===== config.mk =====
export PLATFORM = asap7
export DESIGN_NAME = weighted_sum
export DESIGN_NICKNAME = d
export VERILOG_FILES = /design/src/rtl/common_pkg.sv /design/src/rtl/fixed_point_pkg.sv /design/src/rtl/fixed_mul.sv /design/src/rtl/weighted_sum.sv
export SDC_FILE = /design/constraint.sdc
export NUM_CORES = 2
export LEC_CHECK = 0
export ABC_AREA = 1
export BUFFER_PORTS_ARGS = -buffer_cell BUFx2_ASAP7_75t_R
export CAP_MARGIN = 20
export CELL_PAD_IN_SITES_DETAIL_PLACEMENT = 1
export CELL_PAD_IN_SITES_GLOBAL_PLACEMENT = 1
export CORE_MARGIN = 1
export CORE_UTILIZATION = 40
export CORNER = BC
export CTS_CLUSTER_SIZE = 28
export DETAILED_ROUTE_END_ITERATION = 6
export PLACE_DENSITY_LB_ADDON = 0.25
export SLEW_MARGIN = 10
export SYNTH_ARGS = -nofsm -noshare
export SYNTH_HDL_FRONTEND = slang
export SYNTH_SLANG_ARGS = --single-unit

===== constraint.sdc =====
# times in ps, capacitances in fF
create_clock -name clk -period 1020 [get_ports clk]
set_input_delay 102 -clock clk [delete_from_list [all_inputs] [get_ports clk]]
set_output_delay 102 -clock clk [all_outputs]
set_load 1 [all_outputs]

===== src/rtl/common_pkg.sv =====
// common_pkg: types shared across the weighted-sum block.
//   ws_state_e : control FSM state (IDLE / ACCUM / DONE)
package common_pkg;

  typedef enum logic [1:0] {
    IDLE  = 2'd0,
    ACCUM = 2'd1,
    DONE  = 2'd2
  } ws_state_e;

endpackage


===== src/rtl/fixed_point_pkg.sv =====
// fixed_point_pkg: fixed-point constants and helpers shared by the
// weighted-sum datapath.
//   FRAC_BITS_DEFAULT : default number of fractional bits in every operand
//   sat_int()         : clamp a 64-bit signed value into the 32-bit int range
package fixed_point_pkg;

  localparam int unsigned FRAC_BITS_DEFAULT = 8;

  localparam logic signed [63:0] INT_MAX_64 = 64'sd2147483647;
  localparam logic signed [63:0] INT_MIN_64 = -64'sd2147483648;

  function automatic logic signed [31:0] sat_int(input logic signed [63:0] v);
    logic signed [31:0] r;
    if (v > INT_MAX_64)      r = 32'sh7fff_ffff;
    else if (v < INT_MIN_64) r = 32'sh8000_0000;
    else                     r = v[31:0];
    return r;
  endfunction

endpackage


===== src/rtl/fixed_mul.sv =====
// fixed_mul: combinational signed fixed-point multiply.
//   a, b : 32-bit signed operands with FRAC_BITS fractional bits
//   p    : 64-bit full product arithmetically shifted right by FRAC_BITS,
//          i.e. the product re-aligned to FRAC_BITS fractional bits
module fixed_mul #(
  parameter int unsigned FRAC_BITS = fixed_point_pkg::FRAC_BITS_DEFAULT
) (
  input  logic signed [31:0] a,
  input  logic signed [31:0] b,
  output logic signed [63:0] p
);

  logic signed [63:0] a_ext, b_ext, prod;

  always_comb begin
    a_ext = {{32{a[31]}}, a};
    b_ext = {{32{b[31]}}, b};
    // low 64 bits of a 64x64 product of sign-extended 32-bit values is exact
    prod  = a_ext * b_ext;
    p     = prod >>> FRAC_BITS;
  end

endmodule


===== src/rtl/weighted_sum.sv =====
// weighted_sum: accumulates bias + sum(x[i]*w[i]) over N_FEATURES pairs and
// presents the result saturated to 32 bits.
//   clk, rst_n        : clock, asynchronous active-low reset
//   start, bias       : begin a sample (IDLE only); bias captured on accept
//   in_valid/in_ready : x/w pair handshake, ready only while accumulating
//   x, w              : fixed-point feature and weight
//   out_valid/out_ready : result handshake
//   sum               : saturated result, 0 whenever no result is held
module weighted_sum
  import fixed_point_pkg::*;
  import common_pkg::*;
#(
  parameter int N_FEATURES         = 4,
  parameter int unsigned FRAC_BITS = FRAC_BITS_DEFAULT
) (
  input  logic               clk,
  input  logic               rst_n,
  input  logic               start,
  input  logic signed [31:0] bias,
  input  logic               in_valid,
  output logic               in_ready,
  input  logic signed [31:0] x,
  input  logic signed [31:0] w,
  output logic               out_valid,
  input  logic               out_ready,
  output logic signed [31:0] sum
);

  if (N_FEATURES < 1) begin : g_bad_n
    $error("weighted_sum: N_FEATURES must be at least 1");
  end

  localparam int CNT_W = (N_FEATURES > 1) ? $clog2(N_FEATURES) : 1;
  localparam logic [CNT_W-1:0] LAST_IDX = CNT_W'(N_FEATURES - 1);

  ws_state_e          state_q, state_d;
  logic signed [63:0] acc_q, acc_d;
  logic [CNT_W-1:0]   cnt_q, cnt_d;
  logic signed [63:0] prod;
  logic               accept;

  fixed_mul #(.FRAC_BITS(FRAC_BITS)) u_mul (
    .a (x),
    .b (w),
    .p (prod)
  );

  assign accept = in_valid && (state_q == ACCUM);

  // state register
  always_ff @(posedge clk or negedge rst_n) begin
    if (!rst_n) begin
      state_q <= IDLE;
      acc_q   <= '0;
      cnt_q   <= '0;
    end else begin
      state_q <= state_d;
      acc_q   <= acc_d;
      cnt_q   <= cnt_d;
    end
  end

  // next state and datapath
  always_comb begin
    state_d = state_q;
    acc_d   = acc_q;
    cnt_d   = cnt_q;
    unique case (state_q)
      IDLE: begin
        if (start) begin
          state_d = ACCUM;
          acc_d   = {{32{bias[31]}}, bias};
          cnt_d   = '0;
        end
      end
      ACCUM: begin
        if (accept) begin
          acc_d = acc_q + prod;
          cnt_d = cnt_q + 1'b1;
          if (cnt_q == LAST_IDX) state_d = DONE;
        end
      end
      DONE: begin
        // start is deliberately not looked at here, even on the handshake
        // cycle; a new sample can begin from IDLE on the next cycle
        if (out_ready) state_d = IDLE;
      end
      default: state_d = IDLE;
    endcase
  end

  // outputs decoded from registered state only, so reset clears them at once
  always_comb begin
    in_ready  = (state_q == ACCUM);
    out_valid = (state_q == DONE);
    sum       = (state_q == DONE) ? sat_int(acc_q) : 32'sd0;
  end

endmodule


==> key figures <==
Status
  • Status: completed

Clocking
  • Max Buffers Root-to-Sink: 2
  • Clock buffer count from CTS: 9
  • CTS sink count: 68
  • Clk root buf: BUFx8_ASAP7_75t_R
  • Number of H-tree levels: 3
  • CTS hold repair buffers: 0
  • Clock transition at the registers of the reported paths: roughly 14 ps
  • TritonCTS clock tree: done
  • Count of cells resized by post-cts repair: 0
  • Skew-Pair Late Insertion Delay: 45 ps

Detailed routing
  • Iteration count of the initial detailed-routing pass: 4
  • Vias per cell: 6.77
  • Wirelength, routed: 17.1 mm
  • Violation count after the first detailed-route iteration: 1,117
  • DR DRC count: 0
  • Total vias in the final route: approximately 50,000
  • DR WL/cell: 2.37 um
  • Count of antenna-violating nets left after detailed routing: 0

Floorplanning
  • I/O pin count: 135
  • Core area: 1690 sq um
  • Horizontal die dimension: 43.2 um
  • Effective utilization at floorplan: about two fifths
  • Chip Height: 43.2 um
  • Number of cell rows: 152
  • Die area: about 1900 sq um

Synthesis
  • Leading register cell type out of synthesis: DFFASRHQNx1_ASAP7_75t_R
  • Number of library cell types mapped by synthesis: 41
  • Mean instance size in the synthesized netlist: 0.101 sq um
  • Synthesized instance count: roughly 6,700
  • Area share of the largest cell type after synthesis: 30.4%
  • Leading post-synthesis cells by cell area: FAx1_ASAP7_75t_R 30%, AND2x2_ASAP7_75t_R 14%, INVx1_ASAP7_75t_R 14%
  • Portion of the post-synthesis area used by sequential elements: 3.79%
  • Summed instance area of the synthesized netlist: slightly below 700 sq um
  • Most common cell in the synthesized netlist: INVx1_ASAP7_75t_R
  • Seq cells post-synth: between 60 and 70
  • Cell taking the most area after synthesis: FAx1_ASAP7_75t_R
  • Number of warning messages in the yosys log: 1
  • Commonest cells in the netlist: 2,152 x INVx1_ASAP7_75t_R, 1,085 x AND2x2_ASAP7_75t_R, 1,013 x FAx1_ASAP7_75t_R, 383 x NAND2x1_ASAP7_75t_R, 369 x NOR2x1_ASAP7_75t_R
  • Async set-or-reset flop fraction in the synthesized netlist: 100%

Place
  • Placer's final routability congestion estimate: 0.598
  • Quantity of I/O buffers inserted on ports: 134
  • Worst-case setup slack after placement: -10.3 ps
  • Placed wire-length estimate: 15.5 mm
  • Cell area reported after detailed placement: 699 sq um

Critical path
  • Arrival time at the worst endpoint: 1010 ps
  • Maximum single-stage delay on the critical path: 62 ps
  • Critical-path cell with the highest stage delay: FAx1_ASAP7_75t_R
  • Critical Path Most Common Cell: INVx1_ASAP7_75t_R
  • Nature of the critical path startpoint: input port
  • Required arrival time at the worst endpoint: 1050 ps
  • Critical path start-end classification: input port to flop
  • Maximum net fanout on the critical path: 16
  • Endpoint type of the worst setup path: flop

Min path
  • Type of the most critical hold path: flop to flop

Timing
  • Sum of negative setup slack: 0 ps
  • RSZ-0062 raised after global routing: no
  • Skew final: about 3.5 ps
  • Final setup slack of the worst path: 40.4 ps
  • Max-slew violations: 0
  • Setup-failing EPs final: 0
  • Slew headroom: 38.9%
  • Worst Tran Pin Value: 196 ps
  • Final critical path time including I/O delays and setup: approximately 980 ps
  • Number of endpoints with negative hold slack in the final report: 0
  • Max Clk Rate: 1.02 GHz
  • Share of the clock period used by the worst path after layout: a little over nine tenths

GRT
  • Via count of the first global-routing pass: 49,090
  • Wire length of the first global-routing pass: between 20 and 30 mm
  • Global-route total usage across every layer: between 10% and 20%
  • Grt total ovfl: 0
  • Largest net degree at the start of global routing: 47

Cells and area
  • N_diodes: 0
  • Layout Nets: 7,942
  • Area growth syn-to-layout: 3.24%
  • Filler Cell Count: 11,904
  • Design area: 702 sq um
  • Share of final-layout standard cells stronger than drive strength 1: 28.2%

Flow run
  • Max-cap viol count: 0
-- state kept, by name, indices dropped and copies added (netlist names) --
register and flops:
cnt_q 2, acc_q 64, state_q 2
-- cells in the final DEF (no fill, tap or decap), types with 44 or more instances in the layout --
cell	count
NAND3x1_ASAP7_75t_R	44
INVx1_ASAP7_75t_R	2151
BUFx3_ASAP7_75t_R	105
TIEHIx1_ASAP7_75t_R	68
NOR2x1_ASAP7_75t_R	367
DFFASRHQNx1_ASAP7_75t_R	68
AO21x1_ASAP7_75t_R	222
BUFx2_ASAP7_75t_R	134
OAI21x1_ASAP7_75t_R	212
FAx1_ASAP7_75t_R	1013
XOR2x2_ASAP7_75t_R	265
NAND2x1_ASAP7_75t_R	383
OA21x2_ASAP7_75t_R	106
AOI21x1_ASAP7_75t_R	226
XNOR2x2_ASAP7_75t_R	64
AND2x2_ASAP7_75t_R	1085
-- through the flow --
stage / instances / hold WS (ps) / utilization [%]
2_1_floorplan: 6792 / 36.9 / -
3_3_place_gp: 7196 / 37.9 / 41.4
3_5_place_dp: 7196 / 39.2 / 41.4
4_1_cts: 7212 / 39.6 / 41.5
5_1_grt: 7214 / 41.4 / 41.5
6_report: 7214 / 39.6 / 41.5
-- final timing paths --
kind	slack, ps	to	from	cells past startpoint
setup / recovery	40	acc_q[58]	w[23]	40
setup reg to reg	539	acc_q[45]	state_q[0]	11
max in group asynchronous	853	acc_q[53]	rst_n	2
min in group asynchronous	65	acc_q[7]	rst_n	1
hold reg to reg	40	cnt_q[1]	cnt_q[1]	1
hold / removal	40	cnt_q[1]	cnt_q[1]	1
-- per-layer routing --
layer,routed length (um),vias up,GRT usage (%)
M7,0,-,0
M6,1,0,0
M5,179,2,0.855
M4,1360,144,1.56
M3,8430,2257,23.2
M2,7140,29431,29.8
M1,-,16995,-
-- logic make-up after synthesis --
kind of cell | count (synthesis) | synth area share [%]
compound gates | 845 | 13.5
xor+xnor | 331 | 7.82
fa+ha+maj | 1035 | 30.9
buf+inv | 2421 | 16.7
flops | 68 | 3.79
other cells | 1 | 0.00644
simple gates | 2024 | 27.3
-- layout make-up --
cell class	count	area (sq um)	area share, %
Clock buffer	11	1.98	0.283
Sequential cell	68	25.8	3.67
Tap cell	381	11.1	1.58
Clock inverter	5	0.408	0.0582
Multi-Input combinational cell	4235	540	77.0
Timing Repair Buffer	270	23.5	3.35
Inverter	2176	95.5	13.6
Tie cell	68	2.97	0.424
-- worst max-delay path, delay by kind of cell --
kind	cells	cell delay, ps
xor+xnor	2	74
simple gates	9	146
buf+inv	12	192
fa+ha+maj	8	302
compound gates	9	148
-- timing repair --
action / CTS / global route
endpoints found under the hold margin: 0 / 0
endpoints found under the setup margin: 0 / 2
setup buffers: 0 / 2
Power is left out: the tool's default activity adds up to more than one toggle a clock period on the data nets, which glitch-free logic cannot reach.
